### config.mk
export PLATFORM = asap7
export DESIGN_NAME = trig_lut_sched_flat
export DESIGN_NICKNAME = d
export VERILOG_FILES = /design/src/rtl/trig_lut_sched_if.sv /design/src/rtl/trig_lut_sched.sv /design/src/flat_wrapper.sv
export SDC_FILE = /design/constraint.sdc
export NUM_CORES = 1
export LEC_CHECK = 0
export BUFFER_PORTS_ARGS = -buffer_cell BUFx2_ASAP7_75t_R
export CORE_AREA = 1 1 13 13.2
export CORNER = TC
export DETAILED_ROUTE_END_ITERATION = 8
export DIE_AREA = 0 0 14 14.2
export PLACE_DENSITY = 0.94
export SYNTH_ARGS = -nofsm -noshare
export SYNTH_HDL_FRONTEND = slang
export SYNTH_SLANG_ARGS = --single-unit
### constraint.sdc
# times in ps, capacitances in fF
create_clock -name clk -period 671 [get_ports clk]
set_clock_uncertainty 10 [all_clocks]
set_input_delay 134.2 -clock clk [delete_from_list [all_inputs] [get_ports clk]]
set_output_delay 134.2 -clock clk [all_outputs]
set_load 1 [all_outputs]
### src/rtl/trig_lut_sched_if.sv
// rtl/trig_lut_sched_if.sv - request/response bundle between trig requesters and the LUT scheduler
interface trig_lut_sched_if;
   logic [1:0]  req_valid;
   logic [1:0]  req_ready;
   logic [1:0]  req_op0;
   logic [1:0]  req_op1;
   logic [31:0] req_angle0;
   logic [31:0] req_angle1;
   logic        rsp_valid;
   logic        rsp_ready;
   logic        rsp_id;
   logic [31:0] rsp_sin;
   logic [31:0] rsp_cos;
   logic        rsp_err;

   modport master (
      output req_valid, req_op0, req_op1, req_angle0, req_angle1, rsp_ready,
      input  req_ready, rsp_valid, rsp_id, rsp_sin, rsp_cos, rsp_err
   );

   modport slave (
      input  req_valid, req_op0, req_op1, req_angle0, req_angle1, rsp_ready,
      output req_ready, rsp_valid, rsp_id, rsp_sin, rsp_cos, rsp_err
   );
endinterface

### src/rtl/trig_lut_sched.sv
// rtl/trig_lut_sched.sv - round-robin scheduler sharing one sin/cos LUT between two requesters
// Optional angle range check: define TRIG_LUT_RANGE_CHECK_EN.
module trig_lut_sched #(
   parameter int unsigned ANGLE_MAX = 360
) (
   input  logic              clk,
   input  logic              rst,
   trig_lut_sched_if.slave   bus,
   output logic              lut_op_selector,
   output logic [31:0]       lut_angle,
   input  logic [31:0]       lut_value
);

`ifdef TRIG_LUT_RANGE_CHECK_EN
   localparam bit RANGE_CHECK = 1'b1;
`else
   localparam bit RANGE_CHECK = 1'b0;
`endif

   localparam logic [1:0] OP_SIN  = 2'b00;
   localparam logic [1:0] OP_COS  = 2'b01;
   localparam logic [1:0] OP_BOTH = 2'b10;
   localparam logic [1:0] OP_RSVD = 2'b11;

   typedef enum logic [1:0] {IDLE, LOOK1, LOOK2, RESP} state_t;

   state_t      state, state_nx;
   logic        last_grant;
   logic        grant;
   logic        accept;
   logic        reject;
   logic [1:0]  op_sel;
   logic [31:0] angle_sel;
   logic [1:0]  op_r;
   logic        id_r;
   logic [31:0] sin_r;
   logic [31:0] cos_r;
   logic        err_r;
   logic        sel_r;
   logic [31:0] angle_r;

   always_ff @(posedge clk) begin
      if (rst) state <= IDLE;
      else     state <= state_nx;
   end

   // A tie goes to whoever was not granted last; a lone requester always wins.
   always_comb begin
      grant         = 1'b0;
      accept        = 1'b0;
      bus.req_ready = 2'b00;
      state_nx      = state;
      case (bus.req_valid)
         2'b10:   grant = 1'b1;
         2'b11:   grant = ~last_grant;
         default: grant = 1'b0;
      endcase
      op_sel    = grant ? bus.req_op1    : bus.req_op0;
      angle_sel = grant ? bus.req_angle1 : bus.req_angle0;
      reject    = (op_sel == OP_RSVD) | (RANGE_CHECK & (angle_sel > ANGLE_MAX));
      case (state)
         IDLE: begin
            if (|bus.req_valid) begin
               accept        = 1'b1;
               bus.req_ready = grant ? 2'b10 : 2'b01;
               state_nx      = reject ? RESP : LOOK1;
            end
         end
         LOOK1:   state_nx = (op_r == OP_BOTH) ? LOOK2 : RESP;
         LOOK2:   state_nx = RESP;
         RESP:    if (bus.rsp_ready) state_nx = IDLE;
         default: state_nx = IDLE;
      endcase
   end

   always_ff @(posedge clk) begin
      if (rst) begin
         last_grant <= 1'b1;
         op_r       <= OP_SIN;
         id_r       <= 1'b0;
         sin_r      <= '0;
         cos_r      <= '0;
         err_r      <= 1'b0;
         sel_r      <= 1'b0;
         angle_r    <= '0;
      end else begin
         case (state)
            IDLE: begin
               if (accept) begin
                  id_r  <= grant;
                  op_r  <= op_sel;
                  sin_r <= '0;
                  cos_r <= '0;
                  err_r <= reject;
                  // Rejected requests never touch the LUT inputs.
                  if (!reject) begin
                     angle_r <= angle_sel;
                     sel_r   <= (op_sel == OP_COS);
                  end
               end
            end
            LOOK1: begin
               if (op_r == OP_COS) cos_r <= lut_value;
               else                sin_r <= lut_value;
               if (op_r == OP_BOTH) begin
                  sel_r <= 1'b1;
               end else begin
                  sel_r   <= 1'b0;
                  angle_r <= '0;
               end
            end
            LOOK2: begin
               cos_r   <= lut_value;
               sel_r   <= 1'b0;
               angle_r <= '0;
            end
            RESP: begin
               if (bus.rsp_ready) last_grant <= id_r;
            end
            default: ;
         endcase
      end
   end

   assign bus.rsp_valid   = (state == RESP);
   assign bus.rsp_id      = id_r;
   assign bus.rsp_sin     = sin_r;
   assign bus.rsp_cos     = cos_r;
   assign bus.rsp_err     = err_r;
   assign lut_op_selector = sel_r;
   assign lut_angle       = angle_r;

endmodule

### src/flat_wrapper.sv
// flat-port wrapper written by rule: the top's interface ports become plain ports
module trig_lut_sched_flat 
#(
   parameter int unsigned ANGLE_MAX = 360
)
  (clk, rst, lut_op_selector, lut_angle, lut_value, bus_req_valid, bus_req_op0, bus_req_op1, bus_req_angle0, bus_req_angle1, bus_rsp_ready, bus_req_ready, bus_rsp_valid, bus_rsp_id, bus_rsp_sin, bus_rsp_cos, bus_rsp_err);
  trig_lut_sched_if bus_i ();
  input  logic clk;
  input  logic rst;
  output logic lut_op_selector;
  output logic [31:0] lut_angle;
  input  logic [31:0] lut_value;
  input wire logic [$bits(bus_i.req_valid)-1:0] bus_req_valid;
  input wire logic [$bits(bus_i.req_op0)-1:0] bus_req_op0;
  input wire logic [$bits(bus_i.req_op1)-1:0] bus_req_op1;
  input wire logic [$bits(bus_i.req_angle0)-1:0] bus_req_angle0;
  input wire logic [$bits(bus_i.req_angle1)-1:0] bus_req_angle1;
  input wire logic [$bits(bus_i.rsp_ready)-1:0] bus_rsp_ready;
  output wire logic [$bits(bus_i.req_ready)-1:0] bus_req_ready;
  output wire logic [$bits(bus_i.rsp_valid)-1:0] bus_rsp_valid;
  output wire logic [$bits(bus_i.rsp_id)-1:0] bus_rsp_id;
  output wire logic [$bits(bus_i.rsp_sin)-1:0] bus_rsp_sin;
  output wire logic [$bits(bus_i.rsp_cos)-1:0] bus_rsp_cos;
  output wire logic [$bits(bus_i.rsp_err)-1:0] bus_rsp_err;
  assign bus_i.req_valid = bus_req_valid;
  assign bus_i.req_op0 = bus_req_op0;
  assign bus_i.req_op1 = bus_req_op1;
  assign bus_i.req_angle0 = bus_req_angle0;
  assign bus_i.req_angle1 = bus_req_angle1;
  assign bus_i.rsp_ready = bus_rsp_ready;
  assign bus_req_ready = bus_i.req_ready;
  assign bus_rsp_valid = bus_i.rsp_valid;
  assign bus_rsp_id = bus_i.rsp_id;
  assign bus_rsp_sin = bus_i.rsp_sin;
  assign bus_rsp_cos = bus_i.rsp_cos;
  assign bus_rsp_err = bus_i.rsp_err;
  trig_lut_sched #(.ANGLE_MAX(ANGLE_MAX)) u_core (.clk(clk), .rst(rst), .bus(bus_i), .lut_op_selector(lut_op_selector), .lut_angle(lut_angle), .lut_value(lut_value));
endmodule
; Word-level counts from Yosys, hierarchy flattened
; Index checks and enable logic that the tools add are counted.
[totals]
elab_cells = 63
register_bits = 104
[op_classes]
n_eq_ne = 16
reduce_logical = 11
n_bitwise = 1
mux = 26
[op_table]
columns = operator, count
row1 = $mux W32, 7
row2 = $pmux W32 S3, 2
row3 = $pmux W32 S2, 1
row4 = $mux W2, 7
row5 = $eq A2 B2 Y1 const B, 6
row6 = $reduce_and A3 Y1, 3
row7 = $ne A2 B2 Y1 const B, 4
row8 = $pmux W2 S4, 1
row9 = $eq A2 B1 Y1 const B, 3
row10 = $mux W1, 6
row11 = $ne A2 B1 Y1 const B, 3
row12 = $reduce_and A2 Y1, 3
row13 = $reduce_and A4 Y1, 1
row14 = $pmux W1 S3, 1
row15 = $reduce_bool A3 Y1, 1
row16 = $logic_not A2 Y1, 1
row17 = $pmux W1 S2, 1
row18 = $reduce_bool A2 Y1, 1
row19 = $reduce_or A2 Y1, 1
row20 = $not A1 Y1, 1

; Longest topological paths before layout
; Gate-level depths: netlist of run 1.
[depth]
word_depth = 7
ltp_mapped = 8
depth_no_buf = 5

; Worst setup path before layout of run 1
; Ideal clock, no wire load.
[synth_path]
kind = input-to-output
start = input bus_req_valid[1]
end = output bus_req_ready[1]
t_arrival_ps = 277.5
required_time_ps = 526.8
setup_slack_ps = 249.3
stages = 5
path_buffers = 3
cell_sequence = BUFx3 OA21x2 BUFx2 BUFx2 AND2x2
[synth_via]
elab_chain_cells = 5
elab_cells_between_ends = 7
cone_classes = eq/ne (2) / mux (4) / reduce/logical (1)
[synth_lines]
columns = item, line_no
row1 = "start, declared", flat_wrapper.sv:13  ; input wire logic [$bits(bus_i.req_valid)-1:0] bus_req_valid;
row2 = $eq A2 B2 Y1, trig_lut_sched.sv:53  ; case (bus.req_valid)
row3 = $pmux W1 S2, trig_lut_sched.sv:53
row4 = $mux W2, trig_lut_sched.sv:65  ; bus.req_ready = grant ? 2'b10 : 2'b01;
row5 = $mux W2 *, trig_lut_sched.sv:63  ; if (|bus.req_valid) begin
row6 = $mux W2 *, trig_lut_sched.sv:61  ; case (state)
row7 = "end, declared", flat_wrapper.sv:19  ; output wire logic [$bits(bus_i.req_ready)-1:0] bus_req_ready;
; Every way passes the cells marked *; elsewhere a longest branch is shown, timed or not.

; Final worst setup path of run 1
[layout_path]
start = input bus_req_valid[0]
end = output bus_req_ready[0]
; Same word-level chain as after synthesis.

==> impl_metrics.yaml, run 1 <==
floorplan:
  die_x_um: 14
  row_count: 44
  coreArea_um2: 141.8
  ios: 207
  start_util: 0.5593
  die_area_um2: 198.8
  die_y_um: 14.20
final_layout:
  fin_area_um2: 96.20
  n_antenna_cell: 0
  n_fill_cell: 681
  area_delta_synth_final_pct: 21.31
  fin_nets: 942
  drive_gt1_frac: 0.4181
clock_tree:
  h-tree-depth: 3
  clk_pin_slew_worst_paths_ps: 28
  clock-sinks: 104
  cts.repair.resized: 0
  postCtsSetupBuffers: 0
  clock_latency_ps: 67
  max-clock-path-buffers: 2
  cts_tree: "done"
  numCtsBuffers: 9
  hold_buffers: 0
  clock-root-buffer: "BUFx4"
yosys:
  yosysWarnings: 1
  synth_nets: 772
  syn_area_um2: 79.30
  netlist_instances: 667
  synthFlopType: "DFFHQNx1"
  synthArstFlopShare: 0
  ys_seq_area_frac: 0.3824
  synth.distinct_cells: 23
  avgSynthCellArea_um2: 0.1189
  ys_ff_latch: 104
detailed_routing:
  drt-initial-drc-count: 180
  routed_wl_um: 1709
  routed_via_density: 6.595
  drtAntennaViolNets: 0
  drc: 0
  num_vias: 6133
  first_pass_iters: 4
  wl_per_cell_um: 1.838
critical_path:
  cp_max_fo: 37
  worstSetupEndpointType: "output pin"
  cp.required_ps: 527
  startpoint_type: "primary input"
  crit_type: "in -> out"
  critPathArrivalTime_ps: 327
pwr:
  clkPwrFrac: 0.255
  internal-power_mw: 0.3953
  p_sw_mw: 0.1788
  pwr-share-comb: 0.330
  switching_share: 0.3114
  p_per_area_nw_per_um2: 5968
  irDropWorstVdd_mv: 1.797
  power.leakage_nw: 85.20
  power_frac_seq: 0.414
timing:
  hold_violations: 0
  setup_viol: 0
  post-route-period-util: 0.7021
  relSlewSlack: 0.2583
  slew_violations: 0
  rsz0062_at_grt: "false"
  period_needed_ps: 471.1
  tns_ps: 0
  worst_pin_slew_ps: 237.3
  fmax_ghz: 2.123
place:
  hpwl_um: 1239
  placed_area_um2: 93.37
  place.gp.congestion: 0.5529
  port_buffers: 206
global_route:
  grt.overflow.total: 0
  grt_usage: 0.1059
  grt_pass1_vias: 5702
  grt_max_degree: 66
  grt_pass1_wl_um: 2725
job:
  maxCapViolCount: 0
worst_hold_path:
  min_path_type: "reg -> reg"
status:
  status: "finished clean"
[layer usage]
layer | vias up | GRT usage | wire length [µm]
M6 | 0 | 0 | 0
M7 | - | 0 | 0
M1 | 2477 | - | -
M4 | 92 | 0.05834 | 264
M5 | 2 | 0.04223 | 93
M3 | 440 | 0.1905 | 742
M2 | 3122 | 0.2319 | 608
[kinds of logic after synthesis]
family	after synthesis	share of synthesized area
AOI/OAI and AO/OA	182	0.2605
DFF	104	0.3824
buffers and inverters	162	0.1122
and+or+nand+nor	218	0.2429
xor gates and xnor gates	1	0.002022
[layout by cell type, fill, tap and decap left out, drive strengths merged]
cell / n
AND2: 12
AND3: 66
AND4: 1
AO21: 39
AOI21: 2
AOI211: 33
AOI221: 1
BUF: 228
DFFHQN: 104
INV: 109
NAND2: 66
NOR2: 67
OA21: 100
OA211: 5
OAI21: 2
OR2: 1
OR3: 5
XOR2: 1
[flip-flops by register name, indices dropped and copies added, names as in the netlist, 2 cells and up]
register,count
u_core.bus.rsp_cos,32
u_core.bus.rsp_sin,32
u_core.lut_angle,32
u_core.op_r,2
u_core.state,2
[cell type report]
type                            instances  area [µm²]  area share
Multi-Input combinational cell        401       40.10      0.4168
Sequential cell                       104       30.33      0.3152
Timing Repair Buffer                  212       15.60      0.1622
Inverter                              109       4.782     0.04971
Clock buffer                           16       2.829     0.02940
Tap cell                               88       2.566     0.02667
[worst paths after layout]
check,startpoint,endpoint,slack (ps),cells past startpoint
setup / recovery,bus_req_valid[0],bus_req_ready[0],200,6
hold reg to reg,u_core.lut_angle[4]$_SDFFE_PP0P_,u_core.lut_angle[4]$_SDFFE_PP0P_,57,2
hold / removal,u_core.lut_angle[4]$_SDFFE_PP0P_,u_core.lut_angle[4]$_SDFFE_PP0P_,57,2
setup reg to reg,u_core.state[0]$_SDFFE_PP0P_,u_core.lut_angle[16]$_SDFFE_PP0P_,207,5
[metrics by stage]
step / hold WS, ps / setup slack [ps] / power [mW] / utilization / cells
after global routing: 58.31 / 185.1 / 0.5916 / 0.6785 / 930
final: 57.34 / 199.9 / 0.5741 / 0.6785 / 930
after CTS: 57.61 / 200.9 / 0.5751 / 0.6785 / 930
after detailed placement: 57.85 / 156.3 / 0.4357 / 0.6586 / 914
after floorplan: 56.49 / 249.3 / 0.3934 / - / 667
after global placement: 57.37 / 159.0 / 0.4337 / 0.6586 / 914
[power groups by stage]
stage | registers, mW | logic, mW | clock network, mW
final | 0.238 | 0.190 | 0.147
after global routing | 0.239 | 0.200 | 0.152
after CTS | 0.238 | 0.190 | 0.147
after detailed placement | 0.246 | 0.190 | 0
after global placement | 0.246 | 0.188 | 0
after floorplan | 0.244 | 0.150 | 0
[cell usage after synthesis (all sizes together) (2+ instances only)]
master	count	area share
INV	109	0.060
AOI21	2	0.0029
OA21	100	0.13
AND3	66	0.073
AND2	12	0.014
NOR2	67	0.075
DFFHQN	104	0.38
BUF	53	0.052
NAND2	66	0.073
OR3	5	0.0055
OAI21	2	0.0029
AO21	39	0.043
AOI211	33	0.073
OA211	5	0.0074
[worst max-delay path, stage by stage]
cell,delay [ps]
BUFx2,20
INVx1,18
OAI21x1,18
BUFx3,65
AND2x2,41
BUFx2,20
Power figures use the tool's default switching activity.
==> run 2, diff against run 1 <==
--- a/config.mk
+++ b/config.mk
@@ -6,11 +6,11 @@
 export NUM_CORES = 1
 export LEC_CHECK = 0
 export BUFFER_PORTS_ARGS = -buffer_cell BUFx2_ASAP7_75t_R
-export CORE_AREA = 1 1 13 13.2
+export CORE_AREA = 1 1 14.1 14.3
 export CORNER = TC
 export DETAILED_ROUTE_END_ITERATION = 8
-export DIE_AREA = 0 0 14 14.2
-export PLACE_DENSITY = 0.94
+export DIE_AREA = 0 0 15.1 15.3
+export PLACE_DENSITY = 0.85
 export SYNTH_ARGS = -nofsm -noshare
 export SYNTH_HDL_FRONTEND = slang
 export SYNTH_SLANG_ARGS = --single-unit
==> constraint.sdc (replaced) <==
# times in ps, capacitances in fF
create_clock -name clk -period 397 [get_ports clk]
set_clock_uncertainty 10 [all_clocks]
set_input_delay 79.4 -clock clk [delete_from_list [all_inputs] [get_ports clk]]
set_output_delay 79.4 -clock clk [all_outputs]
set_load 1 [all_outputs]
==> run 2 against run 1 <==
  * Wire length increased by 0.23%
  * Hold slack got worse by 24 ps
  * Via count fell by 1.9%
  * First-iteration DRC count decreased by 29%
  * Sequential share of layout area fell by 0.15 points
  * Sequential power grew 69%
  * Clock-buffer cell count fell by 4
  * Non-clock buffer count rose by 6
  * Cell count grew 1.5%
  * Die area is 16% higher
==> impl_metrics.yaml, run 2 (synthesized netlist as in run 1, its figures left out) <==
status:
  status: "finished clean"
detailed_routing:
  first_pass_iters: 4
  wl_per_cell_um: 1.815
  routed_via_density: 6.371
  routed_wl_um: 1713
  drtAntennaViolNets: 0
  drt-initial-drc-count: 128
  num_vias: 6014
  drc: 0
pwr:
  pwr-share-comb: 0.359
  power_frac_seq: 0.442
  clkPwrFrac: 0.198
  switching_share: 0.3385
  p_sw_mw: 0.3076
  p_per_area_nw_per_um2: 9401
  irDropWorstVdd_mv: 2.521
  power.leakage_nw: 84.65
  internal-power_mw: 0.6009
clock_tree:
  h-tree-depth: 3
  cts.repair.resized: 0
  cts_tree: "done"
  clock-sinks: 104
  numCtsBuffers: 9
  max-clock-path-buffers: 2
  postCtsSetupBuffers: 0
  clock_latency_ps: 67
  clock-root-buffer: "BUFx4"
  clk_pin_slew_worst_paths_ps: 33
  hold_buffers: 0
critical_path:
  endpoint: "bus_req_ready[0]"
  cp.required_ps: 308
  crit_type: "reg -> out"
  r2r_end: "u_core.lut_angle[28]$_SDFFE_PP0P_"
  r2r-start: "u_core.state[1]$_SDFFE_PP0P_"
  cp_max_fo: 6
  ff2ff_setup_slack_ps: 73
  critPathArrivalTime_ps: 256
  crit_start: "u_core.state[0]$_SDFFE_PP0P_"
  startpoint_type: "flop"
  worstSetupEndpointType: "output pin"
  rr_worst_depth: 6
timing:
  tns_ps: 0
  period_needed_ps: 345.5
  rsz0062_at_grt: "false"
  relSlewSlack: 0.4609
  hold_violations: 0
  slew_violations: 0
  worst_pin_slew_ps: 172.5
  setup_viol: 0
  fmax_ghz: 2.894
  post-route-period-util: 0.8703
global_route:
  grt_usage: 0.08978
  grt.overflow.total: 0
  grt_pass1_wl_um: 2706
  grt_pass1_vias: 5764
  grt_max_degree: 65
final_layout:
  n_antenna_cell: 0
  fin_nets: 948
  area_delta_synth_final_pct: 21.88
  final_cell_mix: "206 x BUFx2, 108 x INVx1, 104 x DFFHQNx1, 100 x OA21x2"
  drive_gt1_frac: 0.4222
  utilization: 0.5707
  final_common_cell: "BUFx2"
floorplan:
  row_count: 48
  die_x_um: 15.10
  die_y_um: 15.30
  coreArea_um2: 169.4
  die_area_um2: 231.0
  start_util: 0.4682
  ios: 207
place:
  place.gp.congestion: 0.5829
  hpwl_um: 1257
  port_buffers: 206
job:
  maxCapViolCount: 0
worst_hold_path:
  min_path_type: "in -> reg"
[run 2: changes by cell type in the layout (fill, tap and decap cells not counted), sizes merged]
cell,change
BUF,+2
CKINVDC,+2
INV,+2
[run 2: power groups by stage]
stage	logic, mW	registers [mW]	clock network [mW]
floorplan	0.253	0.412	0
global placement	0.324	0.416	0
CTS	0.328	0.402	0.182
detailed placement	0.327	0.416	0
finish	0.326	0.402	0.180
global route	0.343	0.404	0.191
[run 2: worst min path at each step]
| stage | from | endpoint | slack [ps] | depth (start not counted) |
|---|---|---|---|---|
| 6_report | lut_value[29] | u_core.bus.rsp_cos[29]$_SDFFE_PP0P_ | 33 | 3 |
| 5_1_grt | lut_value[27] | u_core.bus.rsp_cos[27]$_SDFFE_PP0P_ | 30 | 3 |
| 4_1_cts | bus_rsp_ready | u_core.state[0]$_SDFFE_PP0P_ | 31 | 3 |
| 3_5_place_dp | u_core.lut_angle[31]$_SDFFE_PP0P_ | u_core.lut_angle[31]$_SDFFE_PP0P_ | 58 | 2 |
| 3_3_place_gp | u_core.lut_angle[20]$_SDFFE_PP0P_ | u_core.lut_angle[20]$_SDFFE_PP0P_ | 57 | 2 |
| 2_1_floorplan | u_core.lut_angle[0]$_SDFFE_PP0P_ | u_core.lut_angle[0]$_SDFFE_PP0P_ | 56 | 2 |
[run 2: layer usage]
metal / routed length, µm / track usage / up-vias
M7: 0 / 0 / -
M6: 0 / 0 / 0
M5: 113 / 0.03968 / 0
M4: 255 / 0.05045 / 102
M3: 716 / 0.1560 / 411
M2: 627 / 0.1980 / 3012
M1: - / - / 2489
[run 2: through the flow]
step	power [mW]	hold slack (ps)	cells	setup WS, ps	area (µm²)
after detailed placement	0.7429	57.80	928	74.55	94.42
after global placement	0.7401	57.36	928	80.32	94.42
final	0.9086	32.96	944	51.49	96.65
after floorplan	0.6649	56.49	667	84.90	79.30
after global routing	0.9382	30.12	944	41.27	96.65
after CTS	0.9120	31.15	944	49.15	96.65
[run 2: critical path, stage by stage, from the launching register on]
cell and delay (ps):
DFFHQNx1 84, AND2x4 35, OA21x2 28, AND2x2 22, BUFx2 19
[run 2: final cells by class]
cell class                 count  area, µm²
clock buffer                  12      1.443
sequential                   104      30.33
timing repair buffer         218      16.42
inverter                     109      4.782
tap                           96      2.799
multi-input combinational    401      40.10
clock inverter                 4     0.7873
fill                         878      72.71
